[src/rtl/rf_access_arbiter.sv]
// rtl/rf_access_arbiter.sv - register file write/read port arbiter between core writeback and debug access
// Optional feature macro: RF_ARB_X0_FILTER_EN (suppress register file writes to index 0)
module rf_access_arbiter #(
  parameter int STARVE_LIMIT = 8
) (
  input  logic        clk,
  input  logic        rst,
  input  logic        core_we,
  input  logic [4:0]  core_rd,
  input  logic [31:0] core_wd,
  output logic        core_stall,
  input  logic        dbg_req,
  input  logic        dbg_we,
  input  logic [4:0]  dbg_addr,
  input  logic [31:0] dbg_wdata,
  output logic        dbg_ack,
  output logic [31:0] dbg_rdata,
  output logic        rf_we,
  output logic [4:0]  rf_rd,
  output logic [31:0] rf_wd,
  output logic        rf_rs_sel,
  output logic [4:0]  rf_rs_addr,
  input  logic [31:0] rf_rs_data
);

  localparam logic [7:0] LIMIT = 8'(STARVE_LIMIT);

  typedef enum logic [1:0] {IDLE, ACCESS, ACK} state_t;

  state_t      state;
  state_t      state_next;
  logic [7:0]  starve_cnt;
  logic        req_we;
  logic [4:0]  req_addr;
  logic [31:0] req_wdata;
  logic        grant;

  // Debug wins immediately when the core is not writing, or once it has waited out the starvation limit
  assign grant = (state == IDLE) && dbg_req && (!core_we || (starve_cnt == LIMIT));

  // State register
  always_ff @(posedge clk) begin
    if (rst) state <= IDLE;
    else     state <= state_next;
  end

  // Count core-write cycles a pending debug request has lost, saturating at the limit
  always_ff @(posedge clk) begin
    if (rst) begin
      starve_cnt <= 8'd0;
    end else if (state == IDLE) begin
      if (!dbg_req || grant)
        starve_cnt <= 8'd0;
      else if (core_we && (starve_cnt != LIMIT))
        starve_cnt <= starve_cnt + 8'd1;
    end
  end

  // Capture the debug request on the grant edge so the requester's inputs may change afterwards
  always_ff @(posedge clk) begin
    if (rst) begin
      req_we    <= 1'b0;
      req_addr  <= 5'd0;
      req_wdata <= 32'd0;
    end else if (grant) begin
      req_we    <= dbg_we;
      req_addr  <= dbg_addr;
      req_wdata <= dbg_wdata;
    end
  end

  // Read data is registered at the end of the read access cycle and held until the next read
  always_ff @(posedge clk) begin
    if (rst)                                dbg_rdata <= 32'd0;
    else if ((state == ACCESS) && !req_we)  dbg_rdata <= rf_rs_data;
  end

  // Next-state logic: a single access cycle followed by a single acknowledge cycle
  always_comb begin
    state_next = state;
    case (state)
      IDLE:    if (grant) state_next = ACCESS;
      ACCESS:  state_next = ACK;
      ACK:     state_next = IDLE;
      default: state_next = IDLE;
    endcase
  end

  // Port steering; reset forces the idle view so nothing of an aborted access leaks out
  always_comb begin
    rf_we      = core_we;
    rf_rd      = core_rd;
    rf_wd      = core_wd;
    core_stall = 1'b0;
    rf_rs_sel  = 1'b0;
    rf_rs_addr = 5'd0;
    dbg_ack    = 1'b0;
    if (!rst) begin
      case (state)
        ACCESS: begin
          core_stall = 1'b1;
          rf_we      = req_we;
          rf_rd      = req_addr;
          rf_wd      = req_wdata;
          if (!req_we) begin
            rf_rs_sel  = 1'b1;
            rf_rs_addr = req_addr;
          end
        end
        ACK:     dbg_ack = 1'b1;
        default: ;
      endcase
    end
`ifdef RF_ARB_X0_FILTER_EN
    if (rf_rd == 5'd0) rf_we = 1'b0;
`else
    // Index-0 writes pass through; the register file itself discards them
`endif
  end

endmodule

[config.mk]
export PLATFORM = asap7
export DESIGN_NAME = rf_access_arbiter
export DESIGN_NICKNAME = d
export VERILOG_FILES = /design/src/rtl/rf_access_arbiter.sv
export SDC_FILE = /design/constraint.sdc
export NUM_CORES = 1
export LEC_CHECK = 0
export BUFFER_PORTS_ARGS = -buffer_cell BUFx4_ASAP7_75t_R
export CORE_AREA = 1 1 12.4 12.6
export CORNER = BC
export CTS_BUF_LIST = BUFx8_ASAP7_75t_R
export DETAILED_ROUTE_END_ITERATION = 12
export DIE_AREA = 0 0 13.4 13.6
export PLACE_DENSITY = 0.8
export SLEW_MARGIN = 20
export SYNTH_ARGS = -nofsm -noshare
export SYNTH_HDL_FRONTEND = slang
export SYNTH_SLANG_ARGS = --single-unit
[constraint.sdc]
# times in ps, capacitances in fF
create_clock -name clk -period 605 [get_ports clk]
set_clock_uncertainty 15 [all_clocks]
set_input_delay 90.75 -clock clk [delete_from_list [all_inputs] [get_ports clk]]
set_output_delay 90.75 -clock clk [all_outputs]
set_load 2 [all_outputs]
# Yosys cells after proc, flatten, opt, wreduce, memory -nomap -nowiden
# Cells that the tools add are included.
# totals
reg_bits,80
inputBits,111
# classes
mux,20
addsub,1
reduce_logical,12
n_eq_ne,5
# op_table
op,count
$mux 32,2
$mux 5,5
$mux 8,2
$mux 1,9
$add 8x1->8 const B,1
$eq 8x4->1 const B,1
$ne 8x4->1 const B,1
$logic_and 1x1->1,4
$pmux 2 s2,1
$logic_not 1->1,3
$eq 2x1->1 const B,1
$eq 2x2->1 const B,1
$logic_not 2->1,1
$logic_or 1x1->1,2
$mux 2,1
$ne 2x2->1 const B,1
$reduce_and 2->1,1
$reduce_bool 2->1,1

# Depth between registers and ports, before layout
# Gate-level depths: netlist (run 1).
# depth
ltp_word,6
depth_mapped,7

# Worst setup path before layout (run 1)
# Ideal clock, no wire load.
# synth_timing
path_type,input to output
start,input rst
end,output rf_rd[0]
t_required_ps,499.2
path_stages,5
arrival_ps,198.6
slack_ps,300.6
path_buffers,2
cell_sequence,OR3x1 BUFx2 BUFx2 NOR2x1 AO21x1
# synth_between
elab_chain_cells,1
# synth_rtl
element,line_no,text
from (decl),7,"input logic rst,"
$mux 5,98,if (!rst) begin
to (decl),19,"output logic [4:0] rf_rd,"
# No other way between the ends.

# Worst setup path in the final report (run 1)
# layout_timing
start,input rst
end,output dbg_ack
# layout_between
elab_chain_cells,1
# layout_rtl
element,line_no,text
$mux 1,98,
to (decl),16,"output logic dbg_ack,"
# No other way between the ends.

==> qor.json, run 1 <==
{
  "port_buffers": 188,
  "postSynthAreaPerCell_um2": 0.1365,
  "drt_first_pass_iters": 3,
  "setup-violations-final": 0,
  "synth_top_area_cells": "DFFHQNx1_ASAP7_75t_R, AOI221x1_ASAP7_75t_R, NOR2x1_ASAP7_75t_R, OA211x2_ASAP7_75t_R, AO21x1_ASAP7_75t_R",
  "clk_latency_ps": 39,
  "cts_tree": "done",
  "max-vdd-ir-drop_mv": 2.007,
  "wl_um": 1304,
  "routedWlPerCell_um": 1.940,
  "globalRoute.busiestLayer": "M2",
  "max_clock_freq_mhz": 2528,
  "fillers": 633,
  "post_route_cells_drive_above_1_share_pct": 43.20,
  "clk_pin_slew_worst_paths_ps": 12,
  "die_w_um": 13.40,
  "critical_path.n_buffers_inverters": 3,
  "area_delta_synth_final_pct": 39.28,
  "placer_congestion_estimate": 0.5768,
  "r2r_slack_ps": 285,
  "post-cts-setup-buffers": 0,
  "placementRows": 42,
  "worstSetupPathType": "input pin to output port",
  "synth.distinct_cells": 24,
  "groute.layer.m3.usage_pct": 16.06,
  "critPathCaptureType": "output port",
  "design.core.area_um2": 128.6,
  "min-delay-path-class": "flop to flop",
  "grt_pass1_wl_um": 2025,
  "path_max_fanout": 42,
  "antennaDiodeCount": 0,
  "final_net_count": 694,
  "first_global_vias": 4317,
  "worst-slew-pin-transition_ps": 244.1,
  "static-leakage-power_nw": 45.24,
  "status": "complete, no violations",
  "rsz_0062_raised_after_global_routing": "no",
  "cts.sinks": 80,
  "synth_sequential_area_ratio_pct": 41.29,
  "max-clock-path-buffers": 2,
  "setup-tns-final_ps": 0,
  "drv_cap": 0,
  "post-synth-top-count-cell": "NOR2x1_ASAP7_75t_R",
  "io_pins": 189,
  "floorplan.initialDensity_pct": 43.93,
  "pin_count_of_the_biggest_net_entering_global_routing": 77,
  "cts-root-buf": "BUFx8_ASAP7_75t_R",
  "synth.cells.most_frequent": "NOR2x1_ASAP7_75t_R, DFFHQNx1_ASAP7_75t_R, INVx1_ASAP7_75t_R",
  "async_reset_ff_share_pct": 0,
  "power.density_mw_per_mm2": 6165,
  "clock_tree.htree_level_count": 3,
  "yosys_warnings": 1,
  "mappedNetlistNets": 525,
  "finalCritPeriodShare_pct": 65.39,
  "cpPeakStageDelay_ps": 91,
  "total_of_hold_buffers_inserted_after_clock_tree_synthesis": 0,
  "final-hold-violation-count": 0,
  "drt-initial-drc-count": 111,
  "track_usage_pct": 8.701,
  "post_cts.resized_instances": 0,
  "yosys.area.top_type_share_pct": 41.29,
  "dr_total_vias": 4344,
  "finalCriticalPeriod_ps": 395.6,
  "route.detailed.drc": 0,
  "timing.critical_path.mode_cell": "BUFx4_ASAP7_75t_R",
  "detailed_place_hpwl_um": 999,
  "gr-total-overflow": 0,
  "fin_util_pct": 61.19,
  "drt-vias-per-instance": 6.464,
  "critPathTopFamily": "buffers and inverters",
  "start_kind": "input pin",
  "synthCells": 414,
  "standard_cell_with_the_maximum_stage_delay_on_the_critical_path": "INVx1_ASAP7_75t_R",
  "slew_headroom_pct": 23.72,
  "synth_ff_type": "DFFHQNx1_ASAP7_75t_R",
  "timing.critical_path.cells": "BUFx4, INVx1, AND3x1, BUFx4",
  "synth-seq-cells": 80,
  "cts_buffers": 9,
  "drv_slew": 0,
  "die_h_um": 13.60,
  "synth_area_leader_cell": "DFFHQNx1_ASAP7_75t_R",
  "m2_usage_pct": 17.69,
  "critical_path_required_ps": 499,
  "die_area_um2": 182.2,
  "synth.cell_area_um2": 56.50,
  "m4_usage_pct": 2.944,
  "data_arrival_time_at_the_worst_slack_endpoint_ps": 290,
  "antenna_left": 0,
  "fin_hold_ws_ps": 28.18
}
[final timing paths]
path / start / endpoint / cells after the start
max reg2reg: state[0] / req_addr[0] / 5
min: req_we / req_we / 1
min reg2reg: req_we / req_we / 1
max: rst / dbg_ack / 4
[layout by cell type (no fill, tap or decap), types with 3 or more instances in the layout]
master and instances:
BUFx4_ASAP7_75t_R 188, NOR2x1_ASAP7_75t_R 81, DFFHQNx1_ASAP7_75t_R 80, INVx1_ASAP7_75t_R 41
AO21x1_ASAP7_75t_R 38, NAND2x1_ASAP7_75t_R 38, AOI221x1_ASAP7_75t_R 38, OA211x2_ASAP7_75t_R 32
BUFx8_ASAP7_75t_R 12, AND3x1_ASAP7_75t_R 6, AND2x2_ASAP7_75t_R 4, OR5x1_ASAP7_75t_R 3
OAI21x1_ASAP7_75t_R 3, INVx2_ASAP7_75t_R 3, BUFx6f_ASAP7_75t_R 3
[sequential cells by signal, summed over array words and instances, names as in the netlist]
signal      flops
req_addr        5
req_wdata      32
starve_cnt      8
dbg_rdata      32
state           2
req_we          1
[cells by family (layout without fill, tap and decap cells)]
family	count (synthesis)	after routing	synth area share (%)
buffers and inverters	76	250	8.335
and+or+nand+nor	140	140	21.91
AOI/OAI and AO/OA	115	115	27.61
DFF	80	80	41.29
xor gates and xnor gates	3	3	0.8516
[metal layers]
metal	wire length [um]	part of all wire, %
M2	464	36
M3	582	45
M4	104	8.0
M5	153	12
M6	0	0
M7	0	0
[where the power goes]
group,total [mW],switching [mW],internal (mW)
clock,0.160,0.0686,0.0912
sequential,0.225,0.0100,0.215
combinational,0.100,0.0404,0.0598
total,0.485,0.119,0.366
[stage by stage]
step | total power [mW] | setup WS [ps] | instance area [um^2] | instances
after global placement | 0.3286 | 174.8 | 75.29 | 651
after detailed placement | 0.3307 | 170.4 | 75.73 | 654
after floorplan | 0.2812 | 300.6 | 56.50 | 414
after global routing | 0.4990 | 204.7 | 78.69 | 672
after CTS | 0.4875 | 169.3 | 78.05 | 670
final | 0.4851 | 209.4 | 78.69 | 672
[final cells by class]
cell class              instances  area [um^2]  share of cell area (%)
multi-input cells             258        28.49                   36.21
flip-flops and latches         80        23.33                   29.65
clock buffers                  12        2.100                   2.668
well taps                      84        2.449                   3.113
repair buffers                194        20.35                   25.87
inverters                      40        1.750                   2.223
clock inverters                 4       0.2187                  0.2779
Note: power is estimated with default switching activity, not from simulation.
==> run 2: changes to the inputs <==
==> constraint.sdc (replaced) <==
# times in ps, capacitances in fF
create_clock -name clk -period 370 [get_ports clk]
set_clock_uncertainty 15 [all_clocks]
set_input_delay 55.5 -clock clk [delete_from_list [all_inputs] [get_ports clk]]
set_output_delay 55.5 -clock clk [all_outputs]
set_load 2 [all_outputs]
==> run 2 against run 1 <==
  * Critical path type is now flop to output port
  * Register-to-register slack worse by 160 ps
  * Global-route usage about the same
  * Core utilization down 0.35 points
  * Clock power is 64% higher
  * Worst setup slack got worse by 150 ps
  * Largest cell class unchanged
==> qor.json, run 2 (synthesis gave the netlist of run 1 again) <==
{
  "status": {"value": "complete, no violations", "change": "unchanged"},
  "grt_pass1_wl": {"value": 2048, "unit": "um", "change": "was 2025 um"},
  "pin_count_of_the_biggest_net_entering_global_routing": {"value": 48, "change": "was 77"},
  "globalRoute.busiestLayer": {"value": "M2", "change": "unchanged"},
  "drt-vias-per-instance": {"value": 6.463, "change": "was 6.464"},
  "multi_input_comb_area": {"value": 28.49, "unit": "um^2", "change": "unchanged"},
  "start_kind": {"value": "flop", "change": "was input pin"},
  "final_common_cell": {"value": "BUFx4_ASAP7_75t_R", "change": "unchanged"},
  "antenna_left": {"value": 0, "change": "unchanged"},
  "power.combinational.fraction": {"value": 20.3, "unit": "%", "change": "was 20.7%"},
  "wl": {"value": 1300, "unit": "um", "change": "was 1304 um"},
  "m2_usage": {"value": 18.20, "unit": "%", "change": "was 17.69%"},
  "drt-initial-drc-count": {"value": 57, "change": "was 111"},
  "total_of_hold_buffers_inserted_after_clock_tree_synthesis": {"value": 0, "change": "unchanged"},
  "routedWlPerCell": {"value": 1.929, "unit": "um", "change": "was 1.940 um"},
  "max-vdd-ir-drop": {"value": 3.042, "unit": "mV", "change": "was 2.007 mV"},
  "worst-slew-pin-transition": {"value": 127.4, "unit": "ps", "change": "was 244.1 ps"},
  "timing.rr.start": {"value": "state[1]", "change": "was state[0]"},
  "pwr-share-seq": {"value": 46.5, "unit": "%", "change": "was 46.4%"},
  "static-leakage-power": {"value": 44.09, "unit": "nW", "change": "was 45.24 nW"},
  "fillers": {"value": 613, "change": "was 633"},
  "path_max_fanout": {"value": 47, "change": "was 42"},
  "route.detailed.drc": {"value": 0, "change": "unchanged"},
  "rsz_0062_raised_after_global_routing": {"value": "no", "change": "unchanged"},
  "mostFrequentLayoutCells": {"value": "BUFx4_ASAP7_75t_R, NOR2x1_ASAP7_75t_R, DFFHQNx1_ASAP7_75t_R", "change": "unchanged"},
  "switching_power": {"value": 0.1955, "unit": "mW", "change": "was 0.1191 mW"},
  "clk_latency": {"value": 40, "unit": "ps", "change": "was 39 ps"},
  "drt_first_pass_iters": {"value": 3, "change": "unchanged"},
  "groute.layer.m3.usage": {"value": 16.37, "unit": "%", "change": "was 16.06%"},
  "design.core.area": {"value": 128.6, "unit": "um^2", "change": "unchanged"},
  "cts_buffers": {"value": 9, "change": "unchanged"},
  "finalCriticalPeriod_ps": 311.6,
  "whs_path_depth": {"value": 3, "change": "was 1"},
  "max-clock-path-buffers": {"value": 2, "change": "unchanged"},
  "ff_latch_area": {"value": 23.33, "unit": "um^2", "change": "unchanged"},
  "die_h": {"value": 13.60, "unit": "um", "change": "unchanged"},
  "dr_total_vias": {"value": 4356, "change": "was 4,344"},
  "worst_hold_startpoint": {"value": "dbg_addr[2]", "change": "was req_we"},
  "dpl.cell_count": {"value": 658, "change": "was 654"},
  "drv_cap": {"value": 0, "change": "unchanged"},
  "slew_headroom": {"value": 60.20, "unit": "%", "change": "was 23.72%"},
  "setup-tns-final": {"value": 0, "unit": "ps", "change": "unchanged"},
  "placementRows": {"value": 42, "change": "unchanged"},
  "r2r_slack": {"value": 124, "unit": "ps", "change": "was 285 ps"},
  "m4_usage": {"value": 2.835, "unit": "%", "change": "was 2.944%"},
  "floorplan.initialDensity": {"value": 43.93, "unit": "%", "change": "unchanged"},
  "critical_path_required": {"value": 300, "unit": "ps", "change": "was 499 ps"},
  "final-hold-violation-count": {"value": 0, "change": "unchanged"},
  "critPathCaptureType": {"value": "output port", "change": "unchanged"},
  "track_usage": {"value": 8.751, "unit": "%", "change": "was 8.701%"},
  "detailed_place_hpwl": {"value": 981.5, "unit": "um", "change": "was 999 um"},
  "die_area": {"value": 182.2, "unit": "um^2", "change": "unchanged"},
  "io_pins": {"value": 189, "change": "unchanged"},
  "cts.sinks": {"value": 80, "change": "unchanged"},
  "hold-path-endpoint": {"value": "req_addr[2]", "change": "was req_we"},
  "reg2regPathDepth": {"value": 5, "change": "unchanged"},
  "setup-violations-final": {"value": 0, "change": "unchanged"},
  "max_clock_freq_mhz": 3210,
  "min-delay-path-class": {"value": "input pin to flop", "change": "was flop to flop"},
  "drv_slew": {"value": 0, "change": "unchanged"},
  "antennaDiodeCount": {"value": 0, "change": "unchanged"},
  "first_global_vias": {"value": 4270, "change": "was 4,317"},
  "post_cts.resized_instances": {"value": 0, "change": "unchanged"},
  "port_buffers": {"value": 188, "change": "unchanged"},
  "clk_pin_slew_worst_paths": {"value": 13, "unit": "ps", "change": "was 12 ps"},
  "worstSetupPathType": {"value": "flop to output port", "change": "was input pin to output port"},
  "cts_tree": {"value": "done", "change": "unchanged"},
  "power.density": {"value": 10110, "unit": "mW/mm^2", "change": "was 6165 mW/mm^2"},
  "data_arrival_time_at_the_worst_slack_endpoint": {"value": 241, "unit": "ps", "change": "was 290 ps"},
  "post_route_cells_drive_above_1_share": {"value": 43.22, "unit": "%", "change": "was 43.20%"},
  "worstReg2RegEnd": {"value": "dbg_rdata[14]", "change": "was req_addr[0]"},
  "finalCritPeriodShare_pct": 84.21,
  "switching_share": {"value": 24.71, "unit": "%", "change": "was 24.54%"},
  "internal_power_component": {"value": 0.5958, "unit": "mW", "change": "was 0.3660 mW"},
  "area_delta_synth_final": {"value": 38.48, "unit": "%", "change": "was 39.28%"},
  "final_net_count": {"value": 696, "change": "was 694"},
  "die_w": {"value": 13.40, "unit": "um", "change": "unchanged"},
  "placer_congestion_estimate": {"value": 0.5842, "change": "was 0.5768"},
  "clockPowerShare": {"value": 33.3, "unit": "%", "change": "was 32.9%"},
  "cts-root-buf": {"value": "BUFx8_ASAP7_75t_R", "change": "unchanged"},
  "layout.cells.non_filler": {"value": 674, "change": "was 672"},
  "largest_registers": {"value": "dbg_rdata: 32 flops, req_wdata: 32 flops, starve_cnt: 8 flops", "change": "unchanged"},
  "gr-total-overflow": {"value": 0, "change": "unchanged"},
  "clock_tree.htree_level_count": {"value": 3, "change": "unchanged"},
  "post-cts-setup-buffers": {"value": 0, "change": "unchanged"}
}
-- run 2: cell count changes in the layout (fill, tap and decap cells not counted), sizes merged --
cell	change
BUF	+2
-- run 2: worst max-delay path by stage --
stage,from,slack [ps],to,depth (start not counted)
floorplan,state[1],133,rf_rd[0],6
global placement,rst,100,rf_we,5
detailed placement,rst,98,rf_we,5
CTS,state[1],64,rf_we,6
global route,state[1],53,rf_wd[23],6
finish,state[1],58,rf_wd[23],6
-- run 2: final cells by class --
cell class / count / share of cell area (%)
multi-input combinational: 258 / 36.41
clock buffer: 12 / 2.684
clock inverter: 4 / 0.2982
timing repair buffer: 196 / 25.42
inverter: 40 / 2.236
sequential: 80 / 29.82
tap: 84 / 3.131
-- run 2: critical path, cell delays in order (launching register included) --
cell and delay, ps:
DFFHQNx1_ASAP7_75t_R 48, INVx1_ASAP7_75t_R 16, OR3x2_ASAP7_75t_R 27, BUFx3_ASAP7_75t_R 36, NOR2x1_ASAP7_75t_R 16, AO21x1_ASAP7_75t_R 15
BUFx4_ASAP7_75t_R 19
-- run 2: stage by stage --
stage,hold slack (ps),total power [mW],cell area [um^2],setup slack [ps],utilization [%]
after floorplan,25.67,0.4597,56.50,132.8,-
after global placement,27.38,0.5367,75.90,99.76,59.02
after detailed placement,27.18,0.5381,75.90,97.58,59.02
after CTS,21.94,0.7956,78.24,63.58,60.84
after global routing,21.16,0.8122,78.24,52.87,60.84
final,22.88,0.7913,78.24,58.43,60.84
-- run 2: power by group through the flow --
stage	sequential [mW]	combinational (mW)	clock (mW)
2_1_floorplan	0.375	0.0845	0
3_3_place_gp	0.377	0.159	0
3_5_place_dp	0.377	0.161	0
4_1_cts	0.368	0.161	0.266
5_1_grt	0.369	0.167	0.276
6_report	0.368	0.161	0.263
-- run 2: layer usage --
metal,up-vias,part of all wire (%),wire length (um)
M1,1760,-,-
M2,2190,37,480
M3,273,44,576
M4,133,7.8,102
M5,0,11,140
M6,0,0,0
M7,-,0,0
==> run 3: changes to the inputs <==
--- a/config.mk
+++ b/config.mk
@@ -5,13 +5,14 @@
 export SDC_FILE = /design/constraint.sdc
 export NUM_CORES = 1
 export LEC_CHECK = 0
+export ABC_AREA = 1
 export BUFFER_PORTS_ARGS = -buffer_cell BUFx4_ASAP7_75t_R
-export CORE_AREA = 1 1 12.4 12.6
+export CORE_AREA = 1 1 12.8 13
 export CORNER = BC
 export CTS_BUF_LIST = BUFx8_ASAP7_75t_R
 export DETAILED_ROUTE_END_ITERATION = 12
-export DIE_AREA = 0 0 13.4 13.6
-export PLACE_DENSITY = 0.8
+export DIE_AREA = 0 0 13.8 14
+export PLACE_DENSITY = 0.83
 export SLEW_MARGIN = 20
 export SYNTH_ARGS = -nofsm -noshare
 export SYNTH_HDL_FRONTEND = slang
==> constraint.sdc (replaced) <==
# times in ps, capacitances in fF
create_clock -name clk -period 250 [get_ports clk]
set_clock_uncertainty 15 [all_clocks]
set_input_delay 37.5 -clock clk [delete_from_list [all_inputs] [get_ports clk]]
set_output_delay 37.5 -clock clk [all_outputs]
set_load 2 [all_outputs]
==> run 3 against run 2 <==
  * Cell area up 6.6%
  * Sequential share of layout area down 1.8 points
  * Sequential power up 48%
  * Sequential cell count unchanged
  * Final cell count up 10%
  * Core utilization down 1.2 points
  * First-iteration DRC count up 74%
  * Via count up 5.2%
  * Worst setup slack worse by 54 ps
  * Area after synthesis up 8.1%
  * Power up 56%
  * Highest routed layer unchanged
==> qor.json, run 3 <==
{
  "detailed_place_hpwl": {"value": 1034, "unit": "um", "change": "was 981.5 um"},
  "total_power": {"value": 1.231, "unit": "mW", "change": "was 0.7913 mW"},
  "track_usage": {"value": 8.544, "unit": "%", "change": "was 8.751%"},
  "synth_fa_ha_area_share": {"value": 0, "unit": "%", "change": "unchanged"},
  "post-synth-top-count-cell": {"value": "DFFHQNx1_ASAP7_75t_R", "change": "was NOR2x1_ASAP7_75t_R"},
  "switching_share": {"value": 26.06, "unit": "%", "change": "was 24.71%"},
  "max-clock-path-buffers": {"value": 2, "change": "unchanged"},
  "slew_headroom": {"value": 56.19, "unit": "%", "change": "was 60.20%"},
  "drv_slew": {"value": 0, "change": "unchanged"},
  "yosys.area.top_type_share": {"value": 38.19, "unit": "%", "change": "was 41.29%"},
  "static-leakage-power": {"value": 55.64, "unit": "nW", "change": "was 44.09 nW"},
  "power.combinational.fraction": {"value": 25.4, "unit": "%", "change": "was 20.3%"},
  "mappedNetlistNets": {"value": 577, "change": "was 525"},
  "path_max_fanout": {"value": 21, "change": "was 47"},
  "rsz_0062_raised_after_global_routing": {"value": "yes", "change": "was no"},
  "clock_tree.htree_level_count": {"value": 3, "change": "unchanged"},
  "cts_tree": {"value": "done", "change": "unchanged"},
  "final-hold-violation-count": {"value": 0, "change": "unchanged"},
  "largest_registers": {"value": "dbg_rdata: 32 flops, req_wdata: 32 flops, starve_cnt: 8 flops", "change": "unchanged"},
  "gr-total-overflow": {"value": 0, "change": "unchanged"},
  "fillers": {"value": 707, "change": "was 613"},
  "area_delta_synth_final": {"value": 36.54, "unit": "%", "change": "was 38.48%"},
  "max_clock_freq_mhz": 4066,
  "antenna_left": {"value": 0, "change": "unchanged"},
  "data_arrival_time_at_the_worst_slack_endpoint": {"value": 193, "unit": "ps", "change": "was 241 ps"},
  "whs_path_depth": {"value": 3, "change": "unchanged"},
  "design.core.area": {"value": 139.9, "unit": "um^2", "change": "was 128.6 um^2"},
  "clk_latency": {"value": 40, "unit": "ps", "change": "about the same"},
  "synth_area_leader_cell": {"value": "DFFHQNx1_ASAP7_75t_R", "change": "unchanged"},
  "layout.cells.non_filler": {"value": 743, "change": "was 674"},
  "clk_pin_slew_worst_paths": {"value": 13, "unit": "ps", "change": "about the same"},
  "mostFrequentLayoutCells": {"value": "BUFx4_ASAP7_75t_R, DFFHQNx1_ASAP7_75t_R, NAND2x1_ASAP7_75t_R", "change": "was BUFx4_ASAP7_75t_R, NOR2x1_ASAP7_75t_R, DFFHQNx1_ASAP7_75t_R"},
  "floorplan.initialDensity": {"value": 43.68, "unit": "%", "change": "was 43.93%"},
  "synth_simple_gate_area_share": {"value": 30.24, "unit": "%", "change": "was 21.91%"},
  "die_h": {"value": 14, "unit": "um", "change": "was 13.60 um"},
  "synth-seq-cells": {"value": 80, "change": "unchanged"},
  "critPathCaptureType": {"value": "output port", "change": "unchanged"},
  "postSynthAreaPerCell": {"value": 0.1311, "unit": "um^2", "change": "was 0.1365 um^2"},
  "ff_latch_area": {"value": 23.34, "unit": "um^2", "change": "was 23.33 um^2"},
  "placementRows": {"value": 44, "change": "was 42"},
  "synth_comb_area_leader": {"value": "simple AND/OR/NAND/NOR gates", "change": "was compound AO/OA/AOI/OAI gates"},
  "yosys_warnings": {"value": 1, "change": "unchanged"},
  "route.detailed.drc": {"value": 0, "change": "unchanged"},
  "worstSetupPathType": {"value": "flop to output port", "change": "unchanged"},
  "pwr-share-seq": {"value": 44.1, "unit": "%", "change": "was 46.5%"},
  "critical_path_required": {"value": 198, "unit": "ps", "change": "was 300 ps"},
  "routedWlPerCell": {"value": 1.791, "unit": "um", "change": "was 1.929 um"},
  "min-delay-path-class": {"value": "input pin to flop", "change": "unchanged"},
  "wl": {"value": 1331, "unit": "um", "change": "was 1300 um"},
  "synth_ff_type": {"value": "DFFHQNx1_ASAP7_75t_R", "change": "unchanged"},
  "async_reset_ff_share": {"value": 0, "unit": "%", "change": "unchanged"},
  "reg2regPathDepth": {"value": 7, "change": "was 5"},
  "antennaDiodeCount": {"value": 0, "change": "unchanged"},
  "switching_power": {"value": 0.3207, "unit": "mW", "change": "was 0.1955 mW"},
  "first_global_vias": {"value": 4633, "change": "was 4,270"},
  "start_kind": {"value": "flop", "change": "unchanged"},
  "finalCritPeriodShare_pct": 98.38,
  "die_w": {"value": 13.80, "unit": "um", "change": "was 13.40 um"},
  "grt_pass1_wl": {"value": 2131, "unit": "um", "change": "was 2048 um"},
  "dpl.cell_count": {"value": 720, "change": "was 658"},
  "worst_hold_startpoint": {"value": "dbg_wdata[11]", "change": "was dbg_addr[2]"},
  "synth.distinct_cells": {"value": 25, "change": "was 24"},
  "power.density": {"value": 14760, "unit": "mW/mm^2", "change": "was 10,110 mW/mm^2"},
  "pin_count_of_the_biggest_net_entering_global_routing": {"value": 80, "change": "was 48"},
  "cts.sinks": {"value": 80, "change": "unchanged"},
  "r2r_slack": {"value": 25, "unit": "ps", "change": "was 124 ps"},
  "placer_congestion_estimate": {"value": 0.5922, "change": "was 0.5842"},
  "synthCells": {"value": 466, "change": "was 414"},
  "drt-initial-drc-count": {"value": 99, "change": "was 57"},
  "setup-violations-final": {"value": 0, "change": "unchanged"},
  "drv_cap": {"value": 0, "change": "unchanged"},
  "timing.rr.start": {"value": "starve_cnt[0]", "change": "was state[1]"},
  "status": {"value": "complete, no violations", "change": "unchanged"},
  "multi_input_comb_area": {"value": 32.27, "unit": "um^2", "change": "was 28.49 um^2"},
  "clockPowerShare": {"value": 30.5, "unit": "%", "change": "was 33.3%"},
  "final_net_count": {"value": 762, "change": "was 696"},
  "dr_total_vias": {"value": 4584, "change": "was 4,356"},
  "io_pins": {"value": 189, "change": "unchanged"},
  "synth_top_area_cells": {"value": "DFFHQNx1_ASAP7_75t_R, NAND2x1_ASAP7_75t_R, OAI21x1_ASAP7_75t_R, NOR2x2_ASAP7_75t_R, AND2x2_ASAP7_75t_R", "change": "was DFFHQNx1_ASAP7_75t_R, AOI221x1_ASAP7_75t_R, NOR2x1_ASAP7_75t_R, OA211x2_ASAP7_75t_R, AO21x1_ASAP7_75t_R"},
  "hold-path-endpoint": {"value": "req_wdata[11]", "change": "was req_addr[2]"},
  "setup-tns-final": {"value": 0, "unit": "ps", "change": "unchanged"},
  "drt-vias-per-instance": {"value": 6.170, "change": "was 6.463"},
  "post_route_cells_drive_above_1_share": {"value": 57.56, "unit": "%", "change": "was 43.22%"},
  "synth.cells.most_frequent": {"value": "DFFHQNx1_ASAP7_75t_R, NAND2x1_ASAP7_75t_R, INVx1_ASAP7_75t_R", "change": "was NOR2x1_ASAP7_75t_R, DFFHQNx1_ASAP7_75t_R, INVx1_ASAP7_75t_R"},
  "synth_xor_xnor_area_share": {"value": 1.050, "unit": "%", "change": "was 0.8516%"},
  "fin_hold_ws": {"value": 0.9384, "unit": "ps", "change": "was 22.88 ps"},
  "cts-root-buf": {"value": "BUFx8_ASAP7_75t_R", "change": "unchanged"},
  "internal_power_component": {"value": 0.9102, "unit": "mW", "change": "was 0.5958 mW"},
  "final_common_cell": {"value": "BUFx4_ASAP7_75t_R", "change": "unchanged"},
  "cts_buffers": {"value": 9, "change": "unchanged"},
  "complex_gate_fraction_of_the_synthesized_area": {"value": 21.24, "unit": "%", "change": "was 27.61%"},
  "port_buffers": {"value": 188, "change": "unchanged"},
  "max-vdd-ir-drop": {"value": 4.217, "unit": "mV", "change": "was 3.042 mV"},
  "finalCriticalPeriod_ps": 246.0,
  "synth.cell_area": {"value": 61.09, "unit": "um^2", "change": "was 56.50 um^2"},
  "worstReg2RegEnd": {"value": "req_wdata[26]", "change": "was dbg_rdata[14]"},
  "drt_first_pass_iters": {"value": 4, "change": "was 3"},
  "worst-slew-pin-transition": {"value": 140.2, "unit": "ps", "change": "was 127.4 ps"},
  "synth_sequential_area_ratio": {"value": 38.19, "unit": "%", "change": "was 41.29%"},
  "die_area": {"value": 193.2, "unit": "um^2", "change": "was 182.2 um^2"}
}
[run 3: cell count changes in the layout (fill, tap and decap cells not counted), moves of 32 or more]
| cell | previous run | this run |
|---|---|---|
| AOI221x1_ASAP7_75t_R | 38 | 0 |
| OA21x2_ASAP7_75t_R | 2 | 34 |
| NOR2x1_ASAP7_75t_R | 81 | 21 |
| AO21x1_ASAP7_75t_R | 38 | 6 |
| NOR2x2_ASAP7_75t_R | 0 | 32 |
| OAI21x1_ASAP7_75t_R | 3 | 44 |
| NAND2x1_ASAP7_75t_R | 38 | 71 |
| AND2x2_ASAP7_75t_R | 4 | 45 |
[run 3: cell type report]
type | instances | share of cell area (%)
multi-input cells | 306 | 38.68
clock inverters | 4 | 0.2972
flip-flops and latches | 80 | 27.98
repair buffers | 204 | 24.98
inverters | 50 | 2.674
well taps | 88 | 3.076
clock buffers | 11 | 2.307
[run 3: worst max-delay path by stage]
stage	cells past startpoint	slack (ps)	start	end
after floorplan	5	45	state[0]	rf_wd[10]
after global routing	6	-0.9	state[0]	rf_wd[18]
after detailed placement	7	17	rst	rf_wd[19]
after global placement	7	21	rst	rf_wd[18]
after CTS	6	5	state[0]	rf_wd[19]
final	6	4	state[0]	rf_wd[9]
[run 3: repair_timing]
item | 4_1_cts | 5_1_grt
setup buffers | 4 | 1
pin swaps | 1 | 2
hold endpoints to repair | 3 | 0
endpoints found under the setup margin | 35 | 7
gates resized for setup | 2 | 0
hold buffers | 3 | 0
[run 3: metrics by stage]
stage          utilization, %  instance area (um^2)  worst slack (ps)
6_report                59.64                 83.41             4.043
3_5_place_dp            57.54                 80.47             17.07
5_1_grt                 59.64                 83.41           -0.8551
2_1_floorplan               -                 61.09             45.38
4_1_cts                 59.58                 83.32             5.494
3_3_place_gp            57.54                 80.47             20.69
[run 3: cell families (layout without fill, tap and decap cells)]
kind of cell | after synthesis | after routing
AO/OA/AOI/OAI | 117 | 117
XOR/XNOR | 4 | 4
buffers and inverters | 80 | 269
flip-flops | 80 | 80
AND/OR/NAND/NOR | 185 | 185
[run 3: metal layers]
metal	vias to the layer above	share of wire (%)	wire length (um)	GRT usage, %
M7	-	0	0	0
M6	0	0	0	0
M5	0	8.7	116	5.234
M4	117	9.6	128	2.988
M3	267	45	605	15.98
M2	2352	36	480	17.94
M1	1848	-	-	-
[run 3: critical path, cell delays in order (launching register included)]
cell	delay (ps)
DFFHQNx1_ASAP7_75t_R	40
INVx1_ASAP7_75t_R	12
AND3x4_ASAP7_75t_R	24
BUFx6f_ASAP7_75t_R	19
NAND2x1_ASAP7_75t_R	13
OA21x2_ASAP7_75t_R	17
BUFx4_ASAP7_75t_R	18
[run 3: power groups by stage]
stage	registers, mW	clock network, mW	logic (mW)
after detailed placement	0.558	0	0.309
after floorplan	0.555	0	0.193
after CTS	0.544	0.378	0.312
after global placement	0.558	0	0.305
after global routing	0.545	0.393	0.323
final	0.543	0.375	0.312
